$ cat src/rtl/mul_div_unit.sv
// Iterative multiply/divide unit for MIPS mult/multu/div/divu.
// One shift-add or restoring shift-subtract step per cycle; results land in HI/LO.
`timescale 1ns/1ps

module mul_div_unit #(
    parameter int WIDTH = 32
) (
    input  logic             clk,
    input  logic             reset,
    input  logic [WIDTH-1:0] SrcA,
    input  logic [WIDTH-1:0] SrcB,
    input  logic [1:0]       MDControl,
    input  logic             start,
    output logic             busy,
    output logic             done,
    output logic             div_by_zero,
    output logic [WIDTH-1:0] HI,
    output logic [WIDTH-1:0] LO
);

    localparam int CW = $clog2(WIDTH);

    typedef enum logic [1:0] {IDLE, RUN, FIX, DONE} state_t;

    state_t             state_q;
    logic [WIDTH-1:0]   a_q, b_q;
    logic               is_div_q, neg_a_q, neg_b_q, dbz_q;
    logic [CW-1:0]      cnt_q;
    logic [2*WIDTH-1:0] acc_q, acc_d;
    logic [WIDTH-1:0]   hi_q, lo_q, hi_d, lo_d;
    logic               busy_q, done_q, div_by_zero_q;

    logic               in_neg_a, in_neg_b, in_dbz;
    logic [WIDTH-1:0]   in_mag_a, in_mag_b;
    logic [WIDTH:0]     mul_sum, div_shift;
    logic [WIDTH-1:0]   div_diff;
    logic [2*WIDTH-1:0] prod_fix;

    // Operand conditioning: signed ops iterate on magnitudes, signs are reapplied in FIX.
    always_comb begin
        in_neg_a = ~MDControl[0] & SrcA[WIDTH-1];
        in_neg_b = ~MDControl[0] & SrcB[WIDTH-1];
        in_mag_a = in_neg_a ? -SrcA : SrcA;
        in_mag_b = in_neg_b ? -SrcB : SrcB;
        in_dbz   = MDControl[1] & (SrcB == '0);
    end

    // NOTE: every signal gets a default first so no path leaves it unassigned (no latch).
    always_comb begin
        acc_d     = acc_q;
        mul_sum   = {1'b0, acc_q[2*WIDTH-1:WIDTH]} + {1'b0, a_q};
        div_shift = acc_q[2*WIDTH-1:WIDTH-1];
        div_diff  = div_shift[WIDTH-1:0] - b_q;
        if (is_div_q) begin
            if (div_shift >= {1'b0, b_q})
                acc_d = {div_diff, acc_q[WIDTH-2:0], 1'b1};
            else
                acc_d = {div_shift[WIDTH-1:0], acc_q[WIDTH-2:0], 1'b0};
        end else if (acc_q[0]) begin
            acc_d = {mul_sum, acc_q[WIDTH-1:1]};
        end else begin
            acc_d = {1'b0, acc_q[2*WIDTH-1:1]};
        end
    end

    always_comb begin
        prod_fix = (neg_a_q ^ neg_b_q) ? -acc_q : acc_q;
        hi_d     = prod_fix[2*WIDTH-1:WIDTH];
        lo_d     = prod_fix[WIDTH-1:0];
        if (dbz_q) begin
            hi_d = a_q;
            lo_d = '1;
        end else if (is_div_q) begin
            lo_d = (neg_a_q ^ neg_b_q) ? -acc_q[WIDTH-1:0] : acc_q[WIDTH-1:0];
            hi_d = neg_a_q ? -acc_q[2*WIDTH-1:WIDTH] : acc_q[2*WIDTH-1:WIDTH];
        end
    end

    // NOTE: sequential state uses non-blocking assignments only, so every register
    // samples pre-edge values regardless of statement order.
    // NOTE: all state, including HI/LO and the working operands, is reset; there is
    // no array storage here that would justify leaving registers unreset.
    always_ff @(posedge clk or posedge reset) begin
        if (reset) begin
            state_q       <= IDLE;
            a_q           <= '0;
            b_q           <= '0;
            is_div_q      <= 1'b0;
            neg_a_q       <= 1'b0;
            neg_b_q       <= 1'b0;
            dbz_q         <= 1'b0;
            cnt_q         <= '0;
            acc_q         <= '0;
            hi_q          <= '0;
            lo_q          <= '0;
            busy_q        <= 1'b0;
            done_q        <= 1'b0;
            div_by_zero_q <= 1'b0;
        end else begin
            case (state_q)
                IDLE: begin
                    done_q <= 1'b0;
                    if (start) begin
                        is_div_q      <= MDControl[1];
                        neg_a_q       <= in_neg_a;
                        neg_b_q       <= in_neg_b;
                        dbz_q         <= in_dbz;
                        a_q           <= in_dbz ? SrcA : in_mag_a;
                        b_q           <= in_mag_b;
                        acc_q         <= {{WIDTH{1'b0}}, MDControl[1] ? in_mag_a : in_mag_b};
                        cnt_q         <= '0;
                        busy_q        <= 1'b1;
                        div_by_zero_q <= 1'b0;
                        state_q       <= in_dbz ? FIX : RUN;
                    end
                end
                RUN: begin
                    acc_q <= acc_d;
                    cnt_q <= cnt_q + 1'b1;
                    if (cnt_q == CW'(WIDTH - 1))
                        state_q <= FIX;
                end
                FIX: begin
                    hi_q          <= hi_d;
                    lo_q          <= lo_d;
                    div_by_zero_q <= dbz_q;
                    done_q        <= 1'b1;
                    state_q       <= DONE;
                end
                DONE: begin
                    done_q  <= 1'b0;
                    busy_q  <= 1'b0;
                    state_q <= IDLE;
                end
                default: state_q <= IDLE;
            endcase
        end
    end

    assign busy        = busy_q;
    assign done        = done_q;
    assign div_by_zero = div_by_zero_q;
    assign HI          = hi_q;
    assign LO          = lo_q;

endmodule

$ cat config.mk
export PLATFORM = ihp-sg13g2
export DESIGN_NAME = mul_div_unit
export DESIGN_NICKNAME = d
export VERILOG_FILES = /design/src/rtl/mul_div_unit.sv
export SDC_FILE = /design/constraint.sdc
export NUM_CORES = 1
export LEC_CHECK = 0
export ABC_CLOCK_PERIOD_IN_PS = 4100
export BUFFER_PORTS_ARGS = -buffer_cell sg13g2_buf_1
export CAP_MARGIN = 5
export CORE_UTILIZATION = 49
export CTS_CLUSTER_SIZE = 4
export DETAILED_ROUTE_END_ITERATION = 6
export GPL_ROUTABILITY_DRIVEN = 0
export PLACE_DENSITY = 0.7
export SLEW_MARGIN = 20
export SYNTH_ARGS = -nofsm -noshare
export SYNTH_HDL_FRONTEND = slang
export SYNTH_SLANG_ARGS = --single-unit
$ cat constraint.sdc
create_clock -name clk -period 4.1 [get_ports clk]
set_clock_uncertainty 0.2 [all_clocks]
set_input_delay 0.615 -clock clk [delete_from_list [all_inputs] [get_ports clk]]
set_output_delay 0.615 -clock clk [all_outputs]
set_load 0.05 [all_outputs]
==> impl_metrics.json, run 1 <==
{
  "status": "completed",
  "drc": 0,
  "dieHeight_um": 282,
  "rows": 65,
  "root_buffer": "buf_8",
  "crit_arrival_ns": 3.55,
  "syn_area_um2": 29900,
  "regArea_um2": 10100,
  "grt_pass1_vias": 15730,
  "clk_pin_slew_ns": 0.02,
  "leakage_nw": 1920,
  "ys_seq_area_frac": 0.337,
  "ys_top_cells_by_area": "dfrbpq_1, xnor2_1, o21ai_1",
  "die_area_um2": 79600,
  "criticalPathCategory": "reg2reg",
  "grt.overflow.total": 0,
  "cp-end-kind": "flip-flop",
  "fin_nets": 2496,
  "drv_slew": 0,
  "wl_metal3_um": 32600,
  "via_per_inst": 6.80,
  "dp_hpwl_um": 60100,
  "synthCells": 2327,
  "yosys_warnings": 1,
  "cts_sinks": 206,
  "critical_path_required_ns": 4.09,
  "synth_top_area_share": 0.337,
  "max_freq_mhz": 281,
  "fill_cells": 3453,
  "grt_first_pass_wirelength_um": 113000,
  "post-route-util": 0.543,
  "wl_um": 74500,
  "clk_latency_ns": 0.33,
  "min_period_ns": 3.56,
  "cts_made_buffers": 61,
  "finalCritPeriodShare": 0.868,
  "maxCapViolations": 0,
  "hold_viol": 0,
  "areaGrowthSynthToFinish_pct": 9.93,
  "hp-class": "reg2reg",
  "ant_nets": 0,
  "route.metal4.wl_um": 6390,
  "die_width_um": 282,
  "synth_top_area_cell": "dfrbpq_1",
  "setup_viol_count_final": 0,
  "antenna_found_initial": 0,
  "synth_nets": 2396,
  "ctsResizeCount": 0,
  "postSynthAreaPerCell_um2": 12.9,
  "vias": 16516,
  "cts_tree": "built",
  "relSlewSlack": 0.791,
  "htree_levels": 3,
  "rsz0062_at_grt": "false",
  "core_area_um2": 60600,
  "multi_input_area_um2": 17000,
  "start_util": 0.494,
  "fanout_violations": 0,
  "peakVddDrop_mv": 31.7,
  "routed.top_layer": "Metal5",
  "post-cts-setup-buffer-count": 0,
  "drt-metal2-wl_um": 35200,
  "powerDensity_nw_per_um2": 405,
  "worstPathMaxFanout": 8,
  "diodes": 0,
  "start_kind": "flip-flop",
  "fin_ws_ns": 0.541,
  "drive_gt1_frac": 0.0325,
  "grt_use_total": 0.120,
  "dpl_cell_area_um2": 30100,
  "timing.setup.tns_ns": 0,
  "tightest_slew_ns": 0.523,
  "wl_per_cell_um": 30.6,
  "ys_seq_elements": 206,
  "io_pins": 136,
  "place_ws_ns": 0.300,
  "tapCellCount": 0,
  "dr.pass1.iters": 5,
  "stdcell_area_um2": 32900,
  "hold_buffers": 0,
  "numPortBuffers": 135,
  "drt_iter0_drc": 1300,
  "synth_cell_types": 32,
  "grt_start_max_net_pins": 9,
  "clk_path_buf_depth": 3
}
[worst max-delay path, cell delays in order, from the launching register on]
cell and delay, ns:
dfrbpq_1 0.24, xnor2_1 0.16, nand4_1 0.17, nor4_1 0.19
nand3_1 0.17, and3_1 0.17, nor4_2 0.30, a221oi_1 0.27
a22oi_1 0.18, a21oi_1 0.13, o21ai_1 0.10, buf_1 0.19
and2_1 0.21, buf_2 0.23, buf_1 0.21, nand2_1 0.09
xnor2_1 0.11, o21ai_1 0.09
[placed cells by master, fill, tap and decap left out, types with 75 or more instances in the layout]
master    count
a21oi_1     157
a22oi_1      75
buf_1       334
dfrbpq_1    206
inv_1       119
nand2_1     328
nor2_1      186
o21ai_1     269
xnor2_1     202
xor2_1       82
[worst paths after layout]
check,startpoint,end,slack (ns),cells after the start
max,b_q[9],acc_q[40],0.54,17
min,HI[12],HI[12],0.08,2
max reg2reg,b_q[9],acc_q[40],0.54,17
min reg2reg,HI[12],HI[12],0.08,2
max in group asynchronous,reset,b_q[3],2.21,7
min in group asynchronous,reset,a_q[25],0.58,3
[synthesized netlist by cell type (all sizes together)]
library cell and count:
nand2 329, buf 298, o21ai 269, dfrbpq 206
xnor2 202, nor2 190, a21oi 157, inv 120
xor2 82, a22oi 75, nand2b 55, nor3 53
nor2b 44, nand3 42, and2 31, a221oi 29
nor4 29, mux2 25, nand4 20, or2 20
a21o 19, or3 9, nand3b 7, or4 6
and3 5, and4 5
[state kept, by name, indices dropped and copies added (netlist names)]
name         cells
b_q             32
LO              32
acc_q           64
a_q             32
cnt_q            5
dbz_q            1
neg_a_q          1
state_q          2
neg_b_q          1
busy             1
done             1
div_by_zero      1
HI              32
is_div_q         1
[through the flow]
step | total power (W) | instances | hold slack (ns)
global route | 0.0141 | 2430 | 0.0923
floorplan | 0.00887 | 2327 | 0.0625
finish | 0.0133 | 2430 | 0.0760
CTS | 0.0132 | 2430 | 0.0812
global placement | 0.0101 | 2364 | 0.0717
detailed placement | 0.0102 | 2364 | 0.0750
[report_power, final]
part	internal (W)	switching, W
combinational	0.00235	0.00355
clock	0.00212	0.000834
sequential	0.00376	0.000695
[logic make-up (layout without fill, tap and decap cells)]
| group | count (synthesis) | count (layout) | share of synthesized area |
|---|---|---|---|
| mux | 25 | 25 | 0.0152 |
| buf+inv | 418 | 521 | 0.0962 |
| xor+xnor | 284 | 284 | 0.138 |
| simple gates | 845 | 845 | 0.235 |
| flops | 206 | 206 | 0.337 |
| compound gates | 549 | 549 | 0.179 |
[routing by layer]
| metal | up-vias | GRT usage |
|---|---|---|
| Metal5 | - | 0 |
| Metal4 | 29 | 0.0112 |
| Metal3 | 794 | 0.188 |
| Metal2 | 7703 | 0.294 |
| Metal1 | 7990 | - |
[final cells by class]
cell class,count,share of cell area
Timing Repair Buffer,335,0.0740
Clock buffer,65,0.0837
Clock inverter,1,0.000221
Multi-Input combinational cell,1703,0.515
Inverter,120,0.0199
Sequential cell,206,0.307
No activity file was read; power rests on OpenSTA's default activity.
==> run 2: changes to the inputs <==
--- a/config.mk
+++ b/config.mk
@@ -5,6 +5,7 @@
 export SDC_FILE = /design/constraint.sdc
 export NUM_CORES = 1
 export LEC_CHECK = 0
+export ABC_AREA = 1
 export ABC_CLOCK_PERIOD_IN_PS = 4100
 export BUFFER_PORTS_ARGS = -buffer_cell sg13g2_buf_1
 export CAP_MARGIN = 5
@@ -12,7 +13,7 @@
 export CTS_CLUSTER_SIZE = 4
 export DETAILED_ROUTE_END_ITERATION = 6
 export GPL_ROUTABILITY_DRIVEN = 0
-export PLACE_DENSITY = 0.7
+export PLACE_DENSITY = 0.71
 export SLEW_MARGIN = 20
 export SYNTH_ARGS = -nofsm -noshare
 export SYNTH_HDL_FRONTEND = slang
==> run 2 against run 1 <==
  * Sequential power up 4%
  * Non-clock buffer count up 76
  * Clock power about the same
  * Maximum frequency down 9.7%
  * Combinational power down 2%
  * Critical endpoint is now HI[23]
==> impl_metrics.json, run 2 <==
{
  "drv_slew": 0,
  "critical_path_required_ns": 4.10,
  "finalCritPeriodShare": 0.961,
  "reg2reg_slack_ns": 0.16,
  "clk_path_buf_depth": 3,
  "tightest_slew_ns": 0.440,
  "status": "completed",
  "areaGrowthSynthToFinish_pct": 14.2,
  "fanout_violations": 0,
  "synth_top_area_share": 0.352,
  "core_area_um2": 57500,
  "numPortBuffers": 135,
  "diodes": 0,
  "fill_cells": 3199,
  "drc": 0,
  "hold_buffers": 0,
  "grt_use_total": 0.116,
  "cts_sinks": 206,
  "powerDensity_nw_per_um2": 408,
  "synth_top_area_cell": "dfrbpq_1",
  "die_area_um2": 76700,
  "synthCells": 2308,
  "postSynthAreaPerCell_um2": 12.4,
  "ys_seq_area_frac": 0.352,
  "setup_viol_count_final": 0,
  "reg2reg_depth": 43,
  "cpMostUsedCell": "nor2_2",
  "fin_nets": 2683,
  "die_width_um": 277,
  "max_flop_register": "acc_q",
  "wl_um": 69400,
  "hold-path-endpoint": "cnt_q[1]",
  "ys_seq_elements": 206,
  "io_pins": 136,
  "stdcell_area_um2": 32800,
  "largest_reg_flops": 64,
  "rr_endpoint": "HI[23]",
  "grt.overflow.total": 0,
  "reg2reg_from": "acc_q[1]",
  "dpl_cell_area_um2": 29400,
  "peakVddDrop_mv": 10.6,
  "drt_iter0_drc": 1178,
  "synth_nets": 2377,
  "syn_area_um2": 28700,
  "htree_levels": 3,
  "min_period_ns": 3.94,
  "cpPeakStageDelay_ns": 0.19,
  "hold_viol": 0,
  "dieHeight_um": 277,
  "final_common_cell": "nand2_1",
  "grt_first_pass_wirelength_um": 106000,
  "via_per_inst": 6.21,
  "hp-class": "reg2reg",
  "criticalPathCategory": "reg2reg",
  "hold_path_startpoint": "cnt_q[1]",
  "root_buffer": "buf_8",
  "whs_path_depth": 2,
  "crit_arrival_ns": 3.94,
  "rsz0062_at_grt": "true",
  "cts_made_buffers": 61,
  "synth_ff_type": "dfrbpq_1",
  "start_util": 0.499,
  "layout_common_cells": "nand2_1, buf_1, inv_1",
  "slowest_stage": "dfrbpq_2",
  "synth_common_cells": "nand2_1, inv_1, dfrbpq_1, a21oi_1, o21ai_1",
  "multi_input_area_um2": 15100,
  "tapCellCount": 0,
  "clk_latency_ns": 0.33,
  "yosys_warnings": 1,
  "rows": 63,
  "max_freq_mhz": 254,
  "leakage_nw": 1750,
  "synth.most_common_cell": "nand2_1",
  "place_ws_ns": -0.0695,
  "ys_top_cells_by_area": "dfrbpq_1, nand2_1, xnor2_1",
  "dp_hpwl_um": 56000,
  "worstPathMaxFanout": 5,
  "regArea_um2": 10100,
  "maxCapViolations": 0,
  "fin_ws_ns": 0.159,
  "timing.setup.tns_ns": 0,
  "dr.pass1.iters": 5,
  "cp-end-kind": "flip-flop",
  "vias": 16244,
  "grt_start_max_net_pins": 9,
  "antenna_found_initial": 0,
  "drive_gt1_frac": 0.0718,
  "grt_pass1_vias": 15339,
  "clk_pin_slew_ns": 0.02,
  "start_kind": "flip-flop",
  "synth_cell_types": 36,
  "wl_per_cell_um": 26.5,
  "cts_tree": "built",
  "ant_nets": 0,
  "relSlewSlack": 0.824
}
==> run 2: changes by cell type after synthesis, moves of 34 or more <==
cell,before,now
a21oi_1,157,203
nand3_1,42,120
inv_1,120,271
xor2_1,82,22
o21ai_1,269,196
xnor2_1,202,137
buf_1,278,113
nand2_1,328,509
nand2b_1,55,21
nor3_1,53,14
==> run 2: logic make-up (layout without fill, tap and decap cells) <==
family                 after synthesis  count (layout)  share of synthesized area
buffers and inverters              455             764                      0.122
flip-flops                         206             206                      0.352
AO/OA/AOI/OAI                      528             528                      0.177
XOR/XNOR                           159             159                     0.0804
AND/OR/NAND/NOR                    960             960                      0.269
==> run 2: worst max-delay path by stage <==
| stage | to | from | slack (ns) | cells after the start |
|---|---|---|---|---|
| after floorplan | a_q[15] | SrcB[2] | 0.31 | 33 |
| final | HI[23] | acc_q[1] | 0.16 | 43 |
| after CTS | HI[25] | acc_q[2] | 0.11 | 43 |
| after global placement | a_q[4] | SrcB[2] | 0.01 | 35 |
| after detailed placement | a_q[2] | SrcB[2] | -0.07 | 35 |
| after global routing | HI[23] | acc_q[1] | -0.09 | 43 |
==> run 2: power by group <==
part | internal [W] | switching (W) | total, W
Sequential | 0.00400 | 0.000643 | 0.00464
Combinational | 0.00200 | 0.00379 | 0.00579
Clock | 0.00212 | 0.000821 | 0.00295
Total | 0.00812 | 0.00525 | 0.0134
==> run 2: critical path: cells and delay by family (launching register included) <==
| family | cells | cell delay (ns) |
|---|---|---|
| simple gates | 29 | 2.49 |
| buf+inv | 9 | 0.42 |
| flops | 1 | 0.19 |
| xor+xnor | 1 | 0.12 |
| compound gates | 4 | 0.35 |
==> run 2: through the flow <==
stage	hold WS (ns)	std cells	utilization	power, W
5_1_grt	0.109	2617	0.570	0.0142
2_1_floorplan	0.0658	2308	-	0.00893
3_5_place_dp	0.0820	2487	0.512	0.0102
4_1_cts	0.0922	2553	0.560	0.0132
6_report	0.0915	2617	0.570	0.0134
3_3_place_gp	0.0807	2487	0.512	0.0100
==> run 2: timing repair <==
action,4_1_cts,5_1_grt
endpoints found under the setup margin,0,85
setup buffers,0,64
hold endpoints to repair,0,0
gates resized for setup,0,26
==> run 2: cell type report <==
type,count,share of cell area
sequential,206,0.308
clock inverter,1,0.000222
multi-input combinational,1647,0.462
clock buffer,65,0.0840
inverter,287,0.0493
timing repair buffer,411,0.0962
==> run 2: routing by layer <==
layer | vias up | wire (µm) | global-route usage
Metal1 | 8193 | - | -
Metal5 | - | 0 | 0
Metal2 | 7333 | 32400 | 0.277
Metal4 | 0 | 4800 | 0.00348
Metal3 | 718 | 32200 | 0.193
==> run 3: changes to the inputs <==
--- a/config.mk
+++ b/config.mk
@@ -5,15 +5,15 @@
 export SDC_FILE = /design/constraint.sdc
 export NUM_CORES = 1
 export LEC_CHECK = 0
-export ABC_AREA = 1
 export ABC_CLOCK_PERIOD_IN_PS = 4100
 export BUFFER_PORTS_ARGS = -buffer_cell sg13g2_buf_1
 export CAP_MARGIN = 5
+export CORE_MARGIN = 17
 export CORE_UTILIZATION = 49
 export CTS_CLUSTER_SIZE = 4
 export DETAILED_ROUTE_END_ITERATION = 6
 export GPL_ROUTABILITY_DRIVEN = 0
-export PLACE_DENSITY = 0.71
+export PLACE_DENSITY = 0.7
 export SLEW_MARGIN = 20
 export SYNTH_ARGS = -nofsm -noshare
 export SYNTH_HDL_FRONTEND = slang
==> run 3 against run 2 <==
  * Critical path depth shrank 30
  * Global-route usage rose by 0.36 points
  * Die area up 3.0%
  * Routed wire length is 6.9% higher
  * Worst hold slack lost 0.017 ns
  * Count of clock-buffer cells in the layout is the same
  * First-iteration DRC count rose by 19%
  * Critical path type unchanged
  * Power fell by 0.44%
  * Sequential power decreased by 4.5%
  * Clock power about the same
  * Highest routed layer is now Metal5
  * Non-clock buffer count shrank 84
==> impl_metrics.json, run 3 (synthesis gave the netlist of run 1 again) <==
{
  "antenna_found_initial": 0,
  "pwr-share-clk": 0.223,
  "ant_nets": 0,
  "fin_ws_ns": 0.607,
  "layout_common_cells": "nand2_1, buf_1, o21ai_1",
  "cpMostUsedCell": "o21ai_1",
  "p_switching_w": 0.00509,
  "wl_um": 74200,
  "peakVddDrop_mv": 11.3,
  "setup_viol_count_final": 0,
  "crit_arrival_ns": 3.50,
  "tapCellCount": 0,
  "finalCritPeriodShare": 0.852,
  "switching_share": 0.383,
  "fanout_violations": 0,
  "final_common_cell": "nand2_1",
  "regArea_um2": 10100,
  "cts_tree": "built",
  "ctsResizeCount": 0,
  "dieHeight_um": 281,
  "leakage_nw": 1850,
  "areaGrowthSynthToFinish_pct": 9.73,
  "drv_slew": 0,
  "internal_power_w": 0.00822,
  "grt.overflow.total": 0,
  "fin_nets": 2488,
  "hp-class": "reg2reg",
  "cp-end-kind": "flip-flop",
  "largest_reg_flops": 64,
  "slowest_stage": "nand4_1",
  "clk_latency_ns": 0.34,
  "cpPeakStageDelay_ns": 0.47,
  "relSlewSlack": 0.761,
  "worstPathMaxFanout": 6,
  "fill_cells": 3416,
  "drt_iter0_drc": 1406,
  "grt_start_max_net_pins": 9,
  "timing.setup.tns_ns": 0,
  "place_ws_ns": 0.486,
  "die_width_um": 281,
  "start_util": 0.501,
  "cts_made_buffers": 61,
  "powerDensity_nw_per_um2": 406,
  "max_freq_mhz": 286,
  "total_power_w": 0.0133,
  "clk_path_buf_depth": 3,
  "drc": 0,
  "cts_sinks": 206,
  "route.metal4.wl_um": 4700,
  "htree_levels": 3,
  "criticalPathCategory": "reg2reg",
  "p_seq_frac": 0.333,
  "start_kind": "flip-flop",
  "vias": 16322,
  "critical_path_required_ns": 4.11,
  "numPortBuffers": 135,
  "wl_per_cell_um": 30.6,
  "status": "completed",
  "grt_use_total": 0.120,
  "via_per_inst": 6.74,
  "core_area_um2": 59700,
  "dr.pass1.iters": 4,
  "clk_pin_slew_ns": 0.02,
  "root_buffer": "buf_8",
  "wl_metal3_um": 32100,
  "grt_first_pass_wirelength_um": 112000,
  "drive_gt1_frac": 0.0322,
  "post-cts-setup-buffer-count": 0,
  "hold_buffers": 0,
  "hold_viol": 0,
  "min_period_ns": 3.49,
  "max_flop_register": "acc_q",
  "tightest_slew_ns": 0.600,
  "maxCapViolations": 0,
  "io_pins": 136,
  "diodes": 0,
  "drt-metal2-wl_um": 37200,
  "combPwrFrac": 0.444,
  "crit_chain": "nor4_1 -> and4_1 -> and4_1 -> nand4_1 -> nor4_2 -> nand4_1 -> o21ai_1 -> o21ai_1 -> a21oi_1 -> xnor2_1 -> nor2_1 -> a21oi_1 -> o21ai_1",
  "dp_hpwl_um": 59700,
  "die_area_um2": 79000,
  "rsz0062_at_grt": "false",
  "rows": 64,
  "grt_pass1_vias": 15775,
  "multi_input_area_um2": 17000
}
## run 3: layout make-up
| cell class | count | share of cell area |
|---|---|---|
| multi-input cells | 1703 | 0.516 |
| flip-flops and latches | 206 | 0.307 |
| clock buffers | 65 | 0.0838 |
| repair buffers | 327 | 0.0723 |
| inverters | 120 | 0.0200 |
| clock inverters | 1 | 0.000221 |
## run 3: layer usage
metal,part of all wire,vias up,GRT usage
Metal3,0.43,661,0.185
Metal4,0.063,18,0.00681
Metal2,0.50,7667,0.301
Metal5,0.0013,-,0
Metal1,-,7976,-
## run 3: worst paths after layout
check	cells past startpoint	slack [ns]	endpoint	startpoint
max in group asynchronous	6	2.26	LO[6]	reset
worst max register to register	13	0.61	HI[17]	acc_q[2]
worst min register to register	2	0.07	HI[24]	HI[24]
worst max-delay path	13	0.61	HI[17]	acc_q[2]
worst min-delay path	2	0.07	HI[24]	HI[24]
min in group asynchronous	2	0.42	acc_q[52]	reset
## run 3: power groups by stage
stage	Clock (W)	Combinational, W	Sequential, W
6_report	0.00297	0.00591	0.00443
5_1_grt	0.00307	0.00650	0.00451
4_1_cts	0.00297	0.00580	0.00442
3_5_place_dp	0	0.00576	0.00444
3_3_place_gp	0	0.00563	0.00442
2_1_floorplan	0	0.00492	0.00395
## run 3: worst max-delay path, delay by kind of cell (launching register included)
kind,cells,cell delay (ns)
and+or+nand+nor,7,1.81
DFF,1,0.22
AOI/OAI and AO/OA,5,1.02
xor gates and xnor gates,1,0.11
## run 3: per-stage QoR
step                instance area (µm²)  hold slack [ns]  std cells   util
global route                      32800           0.0916       2422  0.550
detailed placement                30100           0.0753       2356  0.504
CTS                               32800           0.0815       2422  0.550
finish                            32800           0.0745       2422  0.550
global placement                  30100           0.0740       2356  0.504
floorplan                         29900           0.0625       2327      -
